==> src/rtl/vram_access_arbiter.sv <==
// rtl/vram_access_arbiter.sv - single-port VRAM arbiter: CPU port plus three round-robin display ports
module vram_access_arbiter #(
  parameter int ADDR_W       = 17,
  parameter int DATA_W       = 8,
  parameter int STARVE_LIMIT = 4
) (
  input  logic                  clk25,
  input  logic                  rst,
  input  logic [3:0]            req,
  input  logic [4*ADDR_W-1:0]   req_addr,
  input  logic                  cpu_we,
  input  logic [DATA_W-1:0]     cpu_wrdata,
  output logic [3:0]            ack,
  output logic [3:0]            rd_valid,
  output logic [DATA_W-1:0]     rd_data,
  output logic [ADDR_W-1:0]     vram_addr,
  output logic [DATA_W-1:0]     vram_wrdata,
  output logic                  vram_wren,
  output logic                  vram_rden,
  input  logic [DATA_W-1:0]     vram_rddata
);

  localparam logic [3:0] LIMIT = 4'(STARVE_LIMIT);

  logic [3:0]        wait_cnt [1:3];
  logic [1:0]        rr_ptr;
  logic [3:0]        urgent;
  logic [3:0]        disp_req;
  logic [3:0]        grant;
  logic [3:0]        rd_tag;
  logic              cpu_write;
  logic [ADDR_W-1:0] grant_addr;

  // Pick the first set bit of mask[3:1], searching from ptr+1 and wrapping 3 -> 1.
  function automatic logic [3:0] rr_pick(input logic [3:0] mask, input logic [1:0] ptr);
    logic [1:0] p;
    rr_pick = '0;
    p = ptr;
    for (int k = 0; k < 3; k++) begin
      p = (p == 2'd3) ? 2'd1 : p + 2'd1;
      if (mask[p] && rr_pick == 4'd0) rr_pick[p] = 1'b1;
    end
  endfunction

  // Grant decision: urgent display ports, then CPU, then any display port.
  always_comb begin
    urgent   = '0;
    disp_req = '0;
    grant    = '0;
    for (int i = 1; i <= 3; i++) begin
      disp_req[i] = req[i];
      urgent[i]   = req[i] && (wait_cnt[i] == LIMIT);
    end
    if (rst)            grant = '0;
    else if (|urgent)   grant = rr_pick(urgent, rr_ptr);
    else if (req[0])    grant = 4'b0001;
    else                grant = rr_pick(disp_req, rr_ptr);
  end

  assign ack       = grant;
  assign cpu_write = grant[0] & cpu_we;

  // Address of the granted port for the VRAM address register.
  always_comb begin
    grant_addr = '0;
    for (int i = 0; i < 4; i++) begin
      if (grant[i]) grant_addr = req_addr[i*ADDR_W +: ADDR_W];
    end
  end

  // Starvation counters and round-robin pointer.
  always_ff @(posedge clk25) begin
    if (rst) begin
      for (int i = 1; i <= 3; i++) wait_cnt[i] <= '0;
      rr_ptr <= 2'd3;
    end else begin
      for (int i = 1; i <= 3; i++) begin
        if (!req[i] || grant[i])     wait_cnt[i] <= '0;
        else if (wait_cnt[i] != LIMIT) wait_cnt[i] <= wait_cnt[i] + 4'd1;
      end
      if (grant[1])      rr_ptr <= 2'd1;
      else if (grant[2]) rr_ptr <= 2'd2;
      else if (grant[3]) rr_ptr <= 2'd3;
    end
  end

  // VRAM command stage and two-deep read tag pipeline; reset drops in-flight reads.
  always_ff @(posedge clk25) begin
    if (rst) begin
      vram_addr   <= '0;
      vram_wrdata <= '0;
      vram_wren   <= 1'b0;
      vram_rden   <= 1'b0;
      rd_tag      <= '0;
      rd_valid    <= '0;
    end else begin
      vram_wren <= cpu_write;
      vram_rden <= (|grant) && !cpu_write;
      rd_tag    <= cpu_write ? 4'd0 : grant;
      rd_valid  <= rd_tag;
      if (|grant)    vram_addr   <= grant_addr;
      if (cpu_write) vram_wrdata <= cpu_wrdata;
    end
  end

  assign rd_data = (|rd_valid) ? vram_rddata : '0;

endmodule

==> config.mk <==
export PLATFORM = asap7
export DESIGN_NAME = vram_access_arbiter
export DESIGN_NICKNAME = d
export VERILOG_FILES = /design/src/rtl/vram_access_arbiter.sv
export SDC_FILE = /design/constraint.sdc
export NUM_CORES = 1
export LEC_CHECK = 0
export ABC_AREA = 1
export ABC_CLOCK_PERIOD_IN_PS = 370
export BUFFER_PORTS_ARGS = -buffer_cell BUFx2_ASAP7_75t_R
export CORE_UTILIZATION = 47
export CORNER = TC
export DETAILED_ROUTE_END_ITERATION = 16
export PLACE_DENSITY = 0.82
export SLEW_MARGIN = 30
export SYNTH_ARGS = -nofsm -noshare
export SYNTH_HDL_FRONTEND = slang
export SYNTH_SLANG_ARGS = --single-unit
==> constraint.sdc <==
# times in ps, capacitances in fF
create_clock -name clk25 -period 370 [get_ports clk25]
set_clock_uncertainty 10 [all_clocks]
set_input_delay 37 -clock clk25 [delete_from_list [all_inputs] [get_ports clk25]]
set_output_delay 37 -clock clk25 [all_outputs]
set_load 1 [all_outputs]
==> impl_metrics.json, run 1 <==
{
  "leakage_nw": 72.1,
  "violations": "hold timing, setup timing",
  "syn_to_final_growth_pct": 45.5,
  "cts_max_level": 2,
  "end_kind": "output port",
  "setup_viol": 22,
  "io_pins": 134,
  "finalPower_mw": 0.428,
  "yosysWarningCount": 2,
  "timing.setup.tns_ps": -438,
  "use_m4_pct": 4.25,
  "cts_tree": "built",
  "worstPathRequired_ps": 323,
  "finalNonFillerCells": 720,
  "diodes": 0,
  "drive_above_1_share_pct": 48.5,
  "layout_setup_ws_ps": -37.5,
  "grt_overflow": 0,
  "synthesis.area_um2": 49.3,
  "synth_top_cell_by_area": "DFFHQNx1",
  "hpwl_um": 894,
  "synth_seq_area_share_pct": 29.0,
  "status": "finished, violations left",
  "hold_slack_ps": -0.537,
  "post_drt_wl_per_cell_um": 1.81,
  "rows": 37,
  "place_inst": 636,
  "drt_wl_total_um": 1310,
  "clock_sinks": 49,
  "die_w_um": 12.2,
  "tightestPinTransition_ps": 106,
  "crit_arrival_ps": 361,
  "first_iter_violations": 36,
  "p_per_area_nw_per_um2": 5970,
  "post-route-drc-count": 0,
  "hold_path.class": "input port to flop",
  "yosysTopAreaCellShare_pct": 29.0,
  "rsz0062_at_grt": "true",
  "clockRootBuffer": "BUFx2",
  "yosys_register_bits": 49,
  "start_util_pct": 48.4,
  "fp.coreArea_um2": 102,
  "place_ws_ps": 3.14,
  "peakVddDrop_v": 0.00320,
  "synth_area_leaders": "DFFHQNx1 (29%), NAND2x1 (15%), NOR2x1 (9.9%), INVx1 (6.7%), NAND3x1 (6.2%)",
  "viasPerCell": 6.02,
  "numCtsBuffers": 5,
  "vias": 4334,
  "ant_nets": 0,
  "cts.path.max_buffers": 2,
  "syn_nets": 506,
  "clk_latency_ps": 61,
  "grt.total_usage_pct": 9.67,
  "grt_pass1_vias": 4267,
  "maxCapViolCount": 0,
  "die_y_um": 12.2,
  "gp_congestion": 0.586,
  "grt_max_degree": 27,
  "grt_busiest_layer": "M3",
  "synth_area_per_cell_um2": 0.119,
  "use_m3_pct": 20.2,
  "synthCells": 415,
  "drt_pass1_iterations": 3,
  "start_kind": "flop",
  "clkTransAtPathRegs_ps": 49,
  "path_max_fanout": 4,
  "path_class": "flop to output port",
  "use_m2_pct": 18.6,
  "fmax_ghz": 2.45,
  "dieArea_um2": 150,
  "finalHoldViolations": 2,
  "nNetsFinal": 736,
  "synth_cell_types": 32,
  "max_slew_margin_pct": 66.9,
  "period_share_pct": 110,
  "drv_slew": 0,
  "min_period_ps": 408,
  "grt_pass1_wl_um": 1890,
  "port_buffers": 133
}
[synthesized netlist by cell type]
library cell	count
NOR3x1	2
AND3x2	1
BUFx2	5
BUFx4f	1
NAND2x1	87
AO32x1	8
INVx3	1
XOR2x2	4
INVx4	1
OAI21x1	26
BUFx16f	2
NOR2x2	4
NAND2x2	13
DFFHQNx1	49
OR5x2	1
AND4x1	1
XNOR2x2	1
AND2x2	5
NOR2x1	56
NAND3x1	19
AND3x1	5
AOI21x1	25
AO211x2	1
BUFx12f	4
AO21x1	1
OR3x1	3
INVx2	1
BUFx6f	4
AND5x1	5
OR4x2	1
INVx1	76
OR4x1	2
[cells in the final DEF, fill, tap and decap left out, types with 2 or more instances in the layout]
cell / n
OAI21x1: 26
INVx2: 3
NAND2x2: 36
AO32x1: 8
NAND2x1: 64
AND3x2: 3
INVx1: 74
BUFx12f: 5
BUFx10: 2
XOR2x2: 4
AND3x1: 3
BUFx3: 42
BUFx6f: 17
DFFHQNx1: 47
INVx3: 2
NAND3x1: 19
OR4x1: 2
DFFHQNx2: 2
AND5x1: 5
AND2x2: 4
OR3x1: 3
BUFx2: 179
NOR2x1: 54
AOI21x1: 25
NOR2x2: 6
[where the power goes]
| group | leakage, nW | switching, mW | total [mW] | internal [mW] |
|---|---|---|---|---|
| clock | 0.867 | 0.0540 | 0.0824 | 0.0284 |
| combinational | 60.2 | 0.0881 | 0.170 | 0.0814 |
| sequential | 11.0 | 0.00527 | 0.176 | 0.171 |
| total | 72.1 | 0.147 | 0.428 | 0.281 |
[through the flow]
stage | area [um^2] | util, %
final | 71.8 | 70.4
after global routing | 71.8 | 70.4
after CTS | 67.8 | 66.5
after detailed placement | 61.4 | 60.2
after global placement | 61.4 | 60.2
after floorplan | 49.4 | -
[worst max-delay path, cell delays in order, from the launching register on]
cell and delay, ps:
DFFHQNx2 82, INVx3 21, NAND2x2 16, NAND2x2 20, NOR2x2 20, NAND2x2 21
OAI21x1 18, NOR2x1 15, AOI21x1 18, NAND2x2 17, OAI21x1 14, INVx1 16
BUFx3 20
[logic make-up (layout without fill, tap and decap cells)]
group | Yosys count | after routing | share of synthesized area, %
simple gates | 205 | 205 | 42.0
buf+inv | 95 | 326 | 12.8
compound gates | 61 | 61 | 14.6
flops | 49 | 49 | 29.0
xor+xnor | 5 | 5 | 1.63
[final cells by class]
class	instances	area [um^2]
Multi-Input combinational cell	271	30.4
Inverter	79	3.57
Fill cell	437	30.2
Tap cell	74	2.16
Clock buffer	6	0.569
Clock inverter	2	0.394
Timing Repair Buffer	239	20.4
Sequential cell	49	14.3
[layer usage]
layer | routed length, um | up-vias
M5 | 84 | 0
M1 | - | 1742
M7 | 0 | -
M3 | 660 | 325
M4 | 152 | 88
M2 | 407 | 2179
M6 | 0 | 0
[flip-flops by register name, indices dropped and copies added, names as in the netlist]
| name | cells |
|---|---|
| vram_addr | 17 |
| wait_cnt | 12 |
| vram_wrdata | 8 |
| rd_tag | 4 |
| rd_valid | 4 |
| rr_ptr | 2 |
| vram_rden | 1 |
| vram_wren | 1 |
[repair_timing]
item                       in CTS  in global routing
setup endpoints to repair      21                 36
gates cloned                    1                  4
hold endpoints to repair       22                 11
gates resized for setup        30                 42
setup buffers                  19                 10
hold buffers                   31                 13
pin swaps                      35                 65
[path summary, 6_finish.rpt]
check	endpoint	cells past startpoint	slack, ps	startpoint
worst max-delay path	ack[1]	12	-38	rr_ptr[1]
worst min-delay path	vram_addr[11]	5	-0.5	req_addr[28]
worst max register to register	vram_addr[9]	17	-24	rr_ptr[0]
worst min register to register	rd_valid[2]	1	33	rd_tag[2]
No activity file was read; power rests on OpenSTA's default activity.
==> run 2: changes to the inputs <==
--- a/config.mk
+++ b/config.mk
@@ -8,9 +8,11 @@
 export ABC_AREA = 1
 export ABC_CLOCK_PERIOD_IN_PS = 370
 export BUFFER_PORTS_ARGS = -buffer_cell BUFx2_ASAP7_75t_R
+export CORE_MARGIN = 1
 export CORE_UTILIZATION = 47
 export CORNER = TC
 export DETAILED_ROUTE_END_ITERATION = 16
+export GPL_TIMING_DRIVEN = 0
 export PLACE_DENSITY = 0.82
 export SLEW_MARGIN = 30
 export SYNTH_ARGS = -nofsm -noshare
==> impl_metrics.json, run 2 (synthesized netlist as in run 1, its figures left out) <==
{
  "status": "finished, violations left",
  "violations": "setup timing",
  "peakVddDrop_v": 0.00254,
  "crit_arrival_ps": 375,
  "p_per_area_nw_per_um2": 6530,
  "grt_overflow": 0,
  "nNetsFinal": 749,
  "first_iter_violations": 37,
  "drt_pass1_iterations": 4,
  "drive_above_1_share_pct": 48.7,
  "syn_to_final_growth_pct": 52.3,
  "regMostFlops": "vram_addr",
  "setup_viol": 28,
  "die_w_um": 12.2,
  "fp.coreArea_um2": 102,
  "path_max_fanout": 4,
  "layout_setup_ws_ps": -51.6,
  "m4_length_um": 154,
  "end_kind": "output port",
  "drt_wl_total_um": 1360,
  "clk_latency_ps": 61,
  "clkTransAtPathRegs_ps": 55,
  "pwr-share-comb_pct": 37.8,
  "start_util_pct": 48.4,
  "worstPathRequired_ps": 323,
  "start_kind": "flop",
  "viasPerCell": 6.04,
  "rsz0062_at_grt": "true",
  "wl_m3_um": 694,
  "port_buffers": 133,
  "tightestPinTransition_ps": 67.4,
  "grt.total_usage_pct": 10.5,
  "finalNonFillerCells": 733,
  "io_pins": 134,
  "hold_path.class": "input port to flop",
  "fmax_ghz": 2.37,
  "hold_slack_ps": 0.659,
  "final_common_cell": "BUFx2",
  "place_inst": 622,
  "p_sw_share_pct": 31.9,
  "numCtsBuffers": 5,
  "hpwl_um": 844,
  "leakage_nw": 77.9,
  "clockRootBuffer": "BUFx2",
  "timing.setup.tns_ps": -1091,
  "dieArea_um2": 150,
  "path_class": "flop to output port",
  "top_regs": "vram_addr (17), wait_cnt (12), vram_wrdata (8)",
  "r2r_slack_ps": -48,
  "grt_pass1_wl_um": 2060,
  "ant_nets": 0,
  "max_slew_margin_pct": 78.9,
  "wl_m2_um": 425,
  "clock_sinks": 49,
  "grt_pass1_vias": 4534,
  "min_period_ps": 422,
  "rows": 37,
  "cts_max_level": 2,
  "grt_max_degree": 18,
  "cts_tree": "built",
  "place_ws_ps": -46.7,
  "cts.path.max_buffers": 2,
  "vias": 4424,
  "maxCapViolCount": 0,
  "clockPowerShare_pct": 26.3,
  "finalPower_mw": 0.491,
  "layout_common_cells": "BUFx2 (180), NAND2x1 (75), INVx1 (72), NOR2x1 (53), DFFHQNx1 (47)",
  "fill_cells": 404,
  "gp_congestion": 0.566,
  "post_drt_wl_per_cell_um": 1.86,
  "drv_slew": 0,
  "period_share_pct": 114,
  "die_y_um": 12.2,
  "finalHoldViolations": 0,
  "p_seq_share_pct": 36.0,
  "p_sw_mw": 0.157,
  "diodes": 0,
  "largest_register_ffs": 17,
  "p_int_mw": 0.334,
  "post-route-drc-count": 0
}
## run 2: cell count changes in the layout (fill, tap and decap cells not counted), moves of 4 or more
cell	before	now
BUFx12f	5	11
NAND3x2	0	4
NAND3x1	19	15
NAND2x1	64	75
NAND2x2	36	25
## run 2: worst paths after layout
check / startpoint / to / cells after the start
setup reg to reg: rr_ptr[1] / vram_addr[2] / 16
hold reg to reg: rd_tag[2] / rd_valid[2] / 1
hold / removal: req_addr[62] / vram_addr[11] / 5
setup / recovery: rr_ptr[1] / ack[3] / 13
## run 2: critical path, stage by stage (launching register included)
cell and delay (ps):
DFFHQNx2 82, INVx3 20, BUFx6f 21, NOR2x2 15, NOR2x2 14, NAND2x1 12, NAND2x1 20, NAND2x2 16
OAI21x1 17, OAI21x1 17, AOI21x1 22, BUFx6f 23, BUFx12f 16, BUFx6f 14
## run 2: what timing repair did
action / in CTS / in global routing
setup endpoints to repair: 25 / 37
hold buffers: 40 / 3
setup buffers: 48 / 11
endpoints found under the hold margin: 21 / 3
gates cloned: 3 / 0
resized for setup: 52 / 17
pin swaps: 33 / 21
## run 2: per-layer routing
layer / up-vias / share of wire (%) / GRT usage (%)
M3: 301 / 51 / 23.8
M4: 94 / 11 / 3.96
M2: 2265 / 31 / 19.6
M7: - / 0 / 0
M6: 0 / 0 / 0
M1: 1764 / - / -
M5: 0 / 6.3 / 3.45
## run 2: layout make-up
| type | instances | area, um^2 | area share [%] |
|---|---|---|---|
| Clock buffer | 7 | 1.24 | 1.65 |
| Timing Repair Buffer | 236 | 19.9 | 26.6 |
| Clock inverter | 1 | 0.350 | 0.466 |
| Tap cell | 74 | 2.16 | 2.87 |
| Multi-Input combinational cell | 271 | 30.4 | 40.5 |
| Buffer | 16 | 3.05 | 4.06 |
| Sequential cell | 49 | 14.3 | 19.1 |
| Inverter | 79 | 3.60 | 4.80 |
## run 2: power by group through the flow
| stage | registers, mW | logic, mW | clock network (mW) |
|---|---|---|---|
| after floorplan | 0.184 | 0.0942 | 0 |
| after global placement | 0.184 | 0.132 | 0 |
| after detailed placement | 0.184 | 0.133 | 0 |
| after CTS | 0.176 | 0.172 | 0.128 |
| after global routing | 0.177 | 0.192 | 0.133 |
| final | 0.177 | 0.185 | 0.129 |
## run 2: through the flow
stage / cell area (um^2) / util [%]
after global routing: 75.1 / 73.7
after detailed placement: 61.2 / 60.0
after CTS: 72.8 / 71.4
final: 75.1 / 73.7
after floorplan: 49.4 / -
after global placement: 61.2 / 60.0
==> run 3: changes to the inputs <==
--- a/config.mk
+++ b/config.mk
@@ -13,6 +13,7 @@
 export CORNER = TC
 export DETAILED_ROUTE_END_ITERATION = 16
 export GPL_TIMING_DRIVEN = 0
+export HOLD_SLACK_MARGIN = 15.0
 export PLACE_DENSITY = 0.82
 export SLEW_MARGIN = 30
 export SYNTH_ARGS = -nofsm -noshare
==> impl_metrics.json, run 3 (synthesized netlist as in run 1, its figures left out) <==
{
  "top_regs": "vram_addr (17), wait_cnt (12), vram_wrdata (8)",
  "p_per_area_nw_per_um2": 6370,
  "finalNonFillerCells": 795,
  "grt_overflow": 0,
  "drv_slew": 0,
  "status": "finished, violations left",
  "rows": 37,
  "viasPerCell": 6.22,
  "hold_path.class": "input port to flop",
  "finalHoldViolations": 0,
  "layout_setup_ws_ps": -59.2,
  "multi_input_area_um2": 29.9,
  "gp_congestion": 0.566,
  "rsz0062_at_grt": "true",
  "end_kind": "output port",
  "violations": "setup timing",
  "regMostFlops": "vram_addr",
  "clockRootBuffer": "BUFx2",
  "clkTransAtPathRegs_ps": 55,
  "maxCapViolCount": 0,
  "cp_common_cell": "BUFx6f",
  "start_kind": "flop",
  "drt_pass1_iterations": 4,
  "worstPathRequired_ps": 323,
  "diodes": 0,
  "leakage_nw": 81.7,
  "crit_arrival_ps": 382,
  "wl_m3_um": 880,
  "largest_register_ffs": 17,
  "wl_m2_um": 483,
  "vias": 4944,
  "dieArea_um2": 150,
  "first_iter_violations": 57,
  "cp-startpoint": "rr_ptr[1]",
  "io_pins": 134,
  "drt_wl_total_um": 1630,
  "cts.path.max_buffers": 2,
  "layout_common_cells": "BUFx2 (242), NAND2x1 (76), INVx1 (71), NOR2x1 (53), DFFHQNx1 (47)",
  "grt_pass1_vias": 4928,
  "start_util_pct": 48.4,
  "tightestPinTransition_ps": 65.9,
  "fmax_ghz": 2.33,
  "path_max_fanout": 4,
  "post-route-drc-count": 0,
  "m4_length_um": 154,
  "place_inst": 622,
  "numCtsBuffers": 5,
  "hpwl_um": 844,
  "timing.setup.tns_ps": -1084,
  "worst_path_max_delay_cell": "DFFHQNx2",
  "port_buffers": 133,
  "grt.total_usage_pct": 12.2,
  "peakVddDrop_v": 0.00299,
  "grt_pass1_wl_um": 2330,
  "setup_viol": 35,
  "path_class": "flop to output port",
  "clk_latency_ps": 63,
  "grt_max_degree": 18,
  "cp_top_family": "buffers and inverters",
  "period_share_pct": 116,
  "regArea_um2": 14.3,
  "syn_to_final_growth_pct": 60.1,
  "cp_cell_sequence": "INVx3, BUFx6f, NOR2x2, NOR2x2, NAND2x1, NAND2x1, NAND2x2, OAI21x1, OAI21x1, AOI21x1, BUFx6f, BUFx12f, BUFx6f",
  "cts_tree": "built",
  "max_slew_margin_pct": 79.4,
  "cts_max_level": 2,
  "die_w_um": 12.2,
  "final_common_cell": "BUFx2",
  "fill_cells": 377,
  "die_y_um": 12.2,
  "drive_above_1_share_pct": 52.7,
  "nNetsFinal": 811,
  "crit_path_max_incr_delay_ps": 79,
  "post_drt_wl_per_cell_um": 2.05,
  "ant_nets": 0,
  "critPathBufInv": 5,
  "r2r_start": "rr_ptr[1]",
  "holdCritStartpoint": "req_addr[24]",
  "min_period_ps": 429,
  "clock_sinks": 49,
  "fp.coreArea_um2": 102
}
==> run 3: worst paths after layout <==
| kind | end | slack [ps] | cells after the start |
|---|---|---|---|
| setup / recovery | ack[3] | -59 | 13 |
| hold / removal | vram_addr[7] | 12 | 6 |
| setup reg to reg | vram_addr[9] | -49 | 17 |
| hold reg to reg | rd_valid[2] | 35 | 1 |
==> run 3: power by group <==
part | switching [mW] | internal, mW
Clock | 0.0602 | 0.0701
Sequential | 0.00568 | 0.171
Combinational | 0.0966 | 0.0993
Total | 0.163 | 0.341
==> run 3: layout make-up <==
cell class	instances	area share, %
multi-input cells	271	37.9
repair buffers	299	30.8
flip-flops and latches	49	18.1
inverters	79	4.60
plain buffers	15	3.82
well taps	74	2.73
clock buffers	7	1.57
clock inverters	1	0.443
==> run 3: metrics by stage <==
step	setup WS, ps	instance area (um^2)	utilization [%]	total power [mW]	hold slack (ps)
floorplan	-13.2	49.4	-	0.278	37.4
global placement	-45.7	61.2	60.0	0.316	38.7
detailed placement	-46.7	61.2	60.0	0.317	38.8
CTS	-42.4	77.1	75.6	0.487	15.1
global route	-64.9	79.0	77.4	0.514	12.2
finish	-59.2	79.0	77.4	0.503	12.3
==> run 3: metal layers <==
layer	GRT usage [%]	share of wire, %	up-vias
M1	-	-	1891
M2	21.6	30	2595
M3	28.3	54	351
M4	4.57	9.4	105
M5	4.34	6.7	2
M6	0	0.12	0
M7	0	0	-
==> run 3: worst min-delay path, delay by kind of cell <==
family | cells | cell delay (ps)
AND/OR/NAND/NOR | 1 | 12
buffers and inverters | 3 | 40
AO/OA/AOI/OAI | 2 | 19
==> run 3: repair_timing <==
| action | 4_1_cts | 5_1_grt |
|---|---|---|
| cloned | 3 | 0 |
| pin swaps | 33 | 20 |
| hold buffers | 99 | 6 |
| hold endpoints to repair | 31 | 5 |
| setup endpoints to repair | 25 | 40 |
| setup buffers | 48 | 11 |
| resized for setup | 52 | 17 |
